[config.mk]
export PLATFORM = ihp-sg13g2
export DESIGN_NAME = arilla_bus_initiator_flat
export DESIGN_NICKNAME = d
export VERILOG_FILES = /design/src/rtl/arilla_bus_if.sv /design/src/rtl/arilla_bus_initiator.sv /design/src/flat_wrapper.sv
export SDC_FILE = /design/constraint.sdc
export NUM_CORES = 1
export LEC_CHECK = 0
export BUFFER_PORTS_ARGS = -buffer_cell sg13g2_buf_2
export CORE_ASPECT_RATIO = 1.4
export CORE_MARGIN = 20
export CORE_UTILIZATION = 53
export CTS_CLUSTER_DIAMETER = 60
export DETAILED_ROUTE_END_ITERATION = 10
export PLACE_DENSITY = 0.92
export SETUP_SLACK_MARGIN = 0.1
export SLEW_MARGIN = 15
export SYNTH_ARGS = -nofsm -noshare
export SYNTH_HDL_FRONTEND = slang
export SYNTH_SLANG_ARGS = --single-unit
[constraint.sdc]
create_clock -name clk -period 1.4 [get_ports clk]
set_input_delay 0.28 -clock clk [delete_from_list [all_inputs] [get_ports clk]]
set_output_delay 0.28 -clock clk [all_outputs]
set_load 0.02 [all_outputs]
[src/rtl/arilla_bus_if.sv]
// arilla_bus_if: shared arilla bus seen by one initiator and its responders.
// master drives address/byte_enable/data_ctp/read/write; slave drives hit/data_ptc/intercept.
interface arilla_bus_if #(
  parameter int AddressWidth = 30,
  parameter int DataWidth    = 32
);
  logic [AddressWidth-1:0] address;
  logic [DataWidth/8-1:0]  byte_enable;
  logic [DataWidth-1:0]    data_ctp;
  logic [DataWidth-1:0]    data_ptc;
  logic                    read;
  logic                    write;
  logic                    hit;
  logic                    intercept;

  modport master (
    output address,
    output byte_enable,
    output data_ctp,
    output read,
    output write,
    input  hit,
    input  data_ptc,
    input  intercept
  );

  modport slave (
    input  address,
    input  byte_enable,
    input  data_ctp,
    input  read,
    input  write,
    output hit,
    output data_ptc,
    output intercept
  );
endinterface

[src/rtl/arilla_bus_initiator.sv]
// arilla_bus_initiator: turns byte-addressed load/store requests into
// single-word arilla bus transactions and returns aligned, extended data.
//
// Ports:
//   clk, rst_n (synchronous, active-low)
//   req_valid/req_ready, req_write, req_size, req_unsigned,
//   req_address (byte), req_wdata (right-aligned)
//   rsp_valid/rsp_ready, rsp_error, rsp_rdata
//   bus_interface : arilla_bus_if.master
//
// Option: ARILLA_INITIATOR_REQ_BUF_EN adds a one-entry request buffer so a
// new request can be accepted while another one is in flight.
module arilla_bus_initiator #(
  parameter int AddressWidth = 30,
  parameter int DataWidth    = 32
) (
  input  logic                    clk,
  input  logic                    rst_n,
  input  logic                    req_valid,
  output logic                    req_ready,
  input  logic                    req_write,
  input  logic [1:0]              req_size,
  input  logic                    req_unsigned,
  input  logic [AddressWidth+1:0] req_address,
  input  logic [DataWidth-1:0]    req_wdata,
  output logic                    rsp_valid,
  input  logic                    rsp_ready,
  output logic                    rsp_error,
  output logic [DataWidth-1:0]    rsp_rdata,
  arilla_bus_if.master            bus_interface
);

  localparam logic [1:0] S_IDLE      = 2'd0;
  localparam logic [1:0] S_ISSUE     = 2'd1;
  localparam logic [1:0] S_READ_WAIT = 2'd2;
  localparam logic [1:0] S_RESP      = 2'd3;

  typedef struct packed {
    logic                    wr;
    logic [1:0]              size;
    logic                    uns;
    logic [AddressWidth+1:0] addr;
    logic [DataWidth-1:0]    wdata;
  } req_t;

  logic [1:0]           state_q;
  req_t                 cur_q;
  req_t                 in_req;
  req_t                 launch_req;
  logic                 launch;
  logic                 launch_ok;
  logic                 accept;
  logic                 rsp_hs;
  logic                 err_q;
  logic                 hit_q;
  logic [DataWidth-1:0] rdata_q;
  logic [DataWidth-1:0] shifted;
  logic [DataWidth-1:0] load_data;
  logic                 sx;

  function automatic logic legal(
    input logic [1:0] size,
    input logic [1:0] a
  );
    logic ok;
    ok = 1'b0;
    unique case (size)
      2'b00:   ok = 1'b1;
      2'b01:   ok = ~a[0];
      2'b10:   ok = (a == 2'b00);
      default: ok = 1'b0;
    endcase
    return ok;
  endfunction

  assign in_req = '{
    wr:    req_write,
    size:  req_size,
    uns:   req_unsigned,
    addr:  req_address,
    wdata: req_wdata
  };

  assign accept    = req_valid & req_ready;
  assign rsp_hs    = (state_q == S_RESP) & rsp_ready;
  assign launch_ok = legal(launch_req.size, launch_req.addr[1:0]);

`ifdef ARILLA_INITIATOR_REQ_BUF_EN
  req_t buf_q;
  logic buf_full_q;
  logic fsm_free;

  // The FSM can take a new request when idle or when the current
  // response is handed over; a held request always goes first.
  assign fsm_free   = (state_q == S_IDLE) | rsp_hs;
  assign req_ready  = rst_n & ~buf_full_q;
  assign launch     = fsm_free & (buf_full_q | accept);
  assign launch_req = buf_full_q ? buf_q : in_req;

  always_ff @(posedge clk) begin
    if (!rst_n) begin
      buf_full_q <= 1'b0;
      buf_q      <= '0;
    end else if (fsm_free & buf_full_q) begin
      buf_full_q <= 1'b0;
    end else if (accept & ~fsm_free) begin
      buf_full_q <= 1'b1;
      buf_q      <= in_req;
    end
  end
`else
  assign req_ready  = rst_n & (state_q == S_IDLE);
  assign launch     = accept;
  assign launch_req = in_req;
`endif

  // Load path: bring the addressed lane down to bit 0, then extend.
  assign shifted = bus_interface.data_ptc >> {cur_q.addr[1:0], 3'b000};
  assign sx      = ~cur_q.uns;

  always_comb begin
    load_data = shifted;
    unique case (1'b1)
      cur_q.size == 2'b00:
        load_data = {{(DataWidth-8){sx & shifted[7]}}, shifted[7:0]};
      cur_q.size == 2'b01:
        load_data = {{(DataWidth-16){sx & shifted[15]}}, shifted[15:0]};
      default:
        load_data = shifted;
    endcase
  end

  always_ff @(posedge clk) begin
    if (!rst_n) begin
      state_q <= S_IDLE;
      cur_q   <= '0;
      err_q   <= 1'b0;
      hit_q   <= 1'b0;
      rdata_q <= '0;
    end else begin
      unique case (state_q)
        S_IDLE: begin
          if (launch) begin
            cur_q   <= launch_req;
            state_q <= launch_ok ? S_ISSUE : S_RESP;
            err_q   <= ~launch_ok;
            rdata_q <= '0;
          end
        end
        S_ISSUE: begin
          hit_q <= bus_interface.hit;
          if (cur_q.wr) begin
            state_q <= S_RESP;
            err_q   <= ~bus_interface.hit;
            rdata_q <= '0;
          end else begin
            state_q <= S_READ_WAIT;
          end
        end
        S_READ_WAIT: begin
          // A missed read leaves data_ptc undriven; never let it through.
          state_q <= S_RESP;
          err_q   <= ~hit_q;
          rdata_q <= hit_q ? load_data : '0;
        end
        S_RESP: begin
          if (rsp_ready) begin
            if (launch) begin
              cur_q   <= launch_req;
              state_q <= launch_ok ? S_ISSUE : S_RESP;
              err_q   <= ~launch_ok;
              rdata_q <= '0;
            end else begin
              state_q <= S_IDLE;
            end
          end
        end
        default: state_q <= S_IDLE;
      endcase
    end
  end

  assign rsp_valid = (state_q == S_RESP);
  assign rsp_error = rsp_valid & err_q;
  assign rsp_rdata = rsp_valid ? rdata_q : '0;

  always_comb begin
    bus_interface.address     = '0;
    bus_interface.byte_enable = '0;
    bus_interface.data_ctp    = '0;
    bus_interface.read        = 1'b0;
    bus_interface.write       = 1'b0;
    if (state_q == S_ISSUE) begin
      bus_interface.address = cur_q.addr[AddressWidth+1:2];
      bus_interface.read    = ~cur_q.wr;
      bus_interface.write   = cur_q.wr;
      unique case (1'b1)
        cur_q.size == 2'b00: begin
          bus_interface.byte_enable = 4'b0001 << cur_q.addr[1:0];
          bus_interface.data_ctp    = {4{cur_q.wdata[7:0]}};
        end
        cur_q.size == 2'b01: begin
          bus_interface.byte_enable = 4'b0011 << cur_q.addr[1:0];
          bus_interface.data_ctp    = {2{cur_q.wdata[15:0]}};
        end
        default: begin
          bus_interface.byte_enable = 4'b1111;
          bus_interface.data_ctp    = cur_q.wdata;
        end
      endcase
    end
  end

endmodule

[src/flat_wrapper.sv]
// flat-port wrapper written by rule: the top's interface ports become plain ports
module arilla_bus_initiator_flat 
#(
  parameter int AddressWidth = 30,
  parameter int DataWidth    = 32
)
  (clk, rst_n, req_valid, req_ready, req_write, req_size, req_unsigned, req_address, req_wdata, rsp_valid, rsp_ready, rsp_error, rsp_rdata, bus_interface_address, bus_interface_byte_enable, bus_interface_data_ctp, bus_interface_read, bus_interface_write, bus_interface_hit, bus_interface_data_ptc, bus_interface_intercept);
  arilla_bus_if #(.AddressWidth(AddressWidth), .DataWidth(DataWidth)) bus_interface_i ();
  input  logic clk;
  input  logic rst_n;
  input  logic req_valid;
  output logic req_ready;
  input  logic req_write;
  input  logic [1:0] req_size;
  input  logic req_unsigned;
  input  logic [AddressWidth+1:0] req_address;
  input  logic [DataWidth-1:0] req_wdata;
  output logic rsp_valid;
  input  logic rsp_ready;
  output logic rsp_error;
  output logic [DataWidth-1:0] rsp_rdata;
  output wire logic [$bits(bus_interface_i.address)-1:0] bus_interface_address;
  output wire logic [$bits(bus_interface_i.byte_enable)-1:0] bus_interface_byte_enable;
  output wire logic [$bits(bus_interface_i.data_ctp)-1:0] bus_interface_data_ctp;
  output wire logic [$bits(bus_interface_i.read)-1:0] bus_interface_read;
  output wire logic [$bits(bus_interface_i.write)-1:0] bus_interface_write;
  input wire logic [$bits(bus_interface_i.hit)-1:0] bus_interface_hit;
  input wire logic [$bits(bus_interface_i.data_ptc)-1:0] bus_interface_data_ptc;
  input wire logic [$bits(bus_interface_i.intercept)-1:0] bus_interface_intercept;
  assign bus_interface_address = bus_interface_i.address;
  assign bus_interface_byte_enable = bus_interface_i.byte_enable;
  assign bus_interface_data_ctp = bus_interface_i.data_ctp;
  assign bus_interface_read = bus_interface_i.read;
  assign bus_interface_write = bus_interface_i.write;
  assign bus_interface_i.hit = bus_interface_hit;
  assign bus_interface_i.data_ptc = bus_interface_data_ptc;
  assign bus_interface_i.intercept = bus_interface_intercept;
  arilla_bus_initiator #(.AddressWidth(AddressWidth), .DataWidth(DataWidth)) u_core (.clk(clk), .rst_n(rst_n), .req_valid(req_valid), .req_ready(req_ready), .req_write(req_write), .req_size(req_size), .req_unsigned(req_unsigned), .req_address(req_address), .req_wdata(req_wdata), .rsp_valid(rsp_valid), .rsp_ready(rsp_ready), .rsp_error(rsp_error), .rsp_rdata(rsp_rdata), .bus_interface(bus_interface_i));
endmodule
==> flow_summary.ini <==
[setup_path]
startpoint = u_core.cur_q[65]
critPathArrivalTime_ps = 1110
r2r_start = u_core.state_q[1]
r2r_setup_slack_ps = 50
cp.required_ps = 1120
end_kind = primary output
worst-path-max-fanout = 8
path_class = register to primary output
critPathLaunchType = register

[outcome]
status = finished with violations
violations = fanout limit

[cts]
cts-root-buf = buf_8
clk_latency_ps = 290
cts_max_level = 4
clockBufferDepth = 2
path_clk_slew_ps = 30
clock_sink_count = 104
cts_tree = done
cts_buffers = 17
hold_buffers = 0

[finish]
utilization_pct = 82.9
nets = 1237
final_cell_area_um2 = 16800
diodes = 0
areaGrowthSynthToFinish_pct = 51.2
drive_above_1_share_pct = 31.5

[global_routing]
grt_pass1_vias = 6308
grt_usage_pct = 11.6
antenna_found_initial = 0
grt_pass1_wl_um = 44900
grt_max_degree = 17
grt_overflow = 0

[yosys]
yosysTopAreaCell = dfrbpq_1
synth.cell_area_um2 = 11100
yosys_warnings = 1
synthCells = 740
synth.top_cell.area_share_pct = 45.8
yosysSeqAreaShare_pct = 45.8
synth_cell_type_count = 28
synth_flop_cell = dfrbpq_1
synthTopCellsByArea = dfrbpq_1 (46%), o21ai_1 (6.8%), nand3_1 (6.6%)
yosys_register_bits = 104
syn_avg_cell_area_um2 = 15.0

[route]
drcViolationCount = 0
drt_wl_total_um = 36100
vias = 7122
antenna_left = 0
avgRoutedWirePerCell_um = 31.8
drt_pass1_iterations = 5
via_per_inst = 6.26
first_iter_violations = 632

[power_and_ir_drop]
ir_worst_vdd_v = 0.00862
powerDensity_nw_per_um2 = 496
power.leakage_nw = 417

[die]
core.rowCount = 44
boundaryPins = 209
die_height_um = 211
dieWidth_um = 162
fp.dieArea_um2 = 34300
core_area_um2 = 20300
tapCellCount = 0
floorplan.initialDensity_pct = 54.8

[timing]
min_period_over_period_pct = 99.4
finalMaxSlewViolations = 0
period_minus_slack_ps = 1390
slew_headroom_pct = 91.3
worstMarginPinSlew_ps = 219
worst_clock_skew_ps = 3.29
drv_fanout = 1
setup_viol = 0
clock.fmax_mhz = 719
rsz0062_at_grt = yes
final-hold-violation-count = 0

[hold_path]
hold_class = input port to register
holdCritStartpoint = req_wdata[28]

[placement]
placed_area_um2 = 13800
place.gp.congestion = 0.600
port_buffers = 207
post-dp-hpwl_um = 22300

[job]
max-cap-violations = 0
[per-stage QoR]
| stage | std cells | TNS, ps | power, mW | setup WS, ps | hold WS [ps] |
|---|---|---|---|---|---|
| floorplan | 843 | 0 | 5.03 | 275 | 266 |
| global placement | 1083 | 0 | 5.29 | 120 | 275 |
| detailed placement | 1083 | 0 | 5.31 | 85.8 | 279 |
| CTS | 1130 | 0 | 8.05 | 37.0 | 133 |
| global route | 1137 | -718 | 8.56 | -43.2 | 136 |
| finish | 1137 | 0 | 8.33 | 8.67 | 157 |
[logic make-up (layout without fill, tap and decap cells)]
family	after synthesis	in the layout	share of synthesized area (%)
flip-flops	104	104	45.8
AND/OR/NAND/NOR	275	275	21.2
multiplexers	39	39	6.55
other	1	104	0.0653
buffers and inverters	145	439	10.7
AO/OA/AOI/OAI	176	176	15.6
[sequential cells by signal, summed over array words and instances, names as in the netlist]
register        flops
u_core.cur_q       68
u_core.rdata_q     32
u_core.state_q      2
u_core.err_q        1
u_core.hit_q        1
[report_power, final]
part | total, mW | switching, mW | internal [mW]
Combinational | 1.35 | 0.714 | 0.634
Sequential | 4.36 | 0.103 | 4.26
Clock | 2.63 | 0.900 | 1.73
Total | 8.33 | 1.72 | 6.62
[path summary, 6_finish.rpt]
check                                     to  cells after the start
hold / removal              u_core.cur_q[28]                      3
setup reg to reg            u_core.cur_q[12]                      8
setup / recovery  bus_interface_data_ctp[13]                      5
hold reg to reg           u_core.rdata_q[12]                      2
[layout by cell type, fill, tap and decap left out]
master      n
buf_2     158
tiehi     104
buf_8     100
dfrbpq_1   98
o21ai_1    83
inv_1      82
nand3_1    81
nand2_1    63
buf_1      63
and2_1     62
mux2_1     38
a21oi_1    30
a21oi_2    24
buf_16     23
a22oi_1    18
a221oi_1   17
nand2_2    14
and2_2     13
nor2_1     12
buf_4      11
nand2b_1   10
nor2b_1     8
dfrbpq_2    6
nor2_2      4
a21o_1      4
inv_2       2
nand2b_2    2
and3_1      2
or2_1       1
nor2b_2     1
mux4_1      1
nor3_1      1
or3_1       1
[final cells by class]
class,count,area [µm²]
tie cells,104,755
clock inverters,8,43.5
flip-flops and latches,104,5110
multi-input cells,490,5030
repair buffers,338,4700
inverters,76,417
fillers,635,3470
clock buffers,17,749
[synthesized netlist by cell type (2+ instances only)]
library cell  number
a221oi_1          17
a22oi_1           18
mux2_1            38
a21oi_1           54
nor2b_1            9
inv_1             76
and3_1             2
nor2_1            13
o21ai_1           83
nor2_2             3
buf_2             20
nand3_1           81
buf_4             10
dfrbpq_1         104
nand2b_1          11
buf_1             30
and2_1            75
a21o_1             4
buf_8              8
nand2_1           76
[repair_timing]
item / in CTS / in global routing
endpoints found under the setup margin: 101 / 173
setup buffers: 22 / 7
pin swaps: 16 / 24
gates resized for setup: 88 / 149
[layer usage]
layer / share of wire [%] / GRT usage, % / up-vias / wire length, µm
Metal5: 0 / 0 / - / 0
Metal4: 12 / 0.684 / 0 / 4310
Metal3: 37 / 15.9 / 559 / 13300
Metal2: 51 / 31.5 / 3315 / 18500
Metal1: - / - / 3248 / -
[worst max-delay path: stages, from the launching register on]
cell and delay [ps]:
dfrbpq_2 210, buf_8 100, nor2_2 110, nand2_1 140, a21oi_2 150, buf_8 110
(Power assumes the default switching activity.)
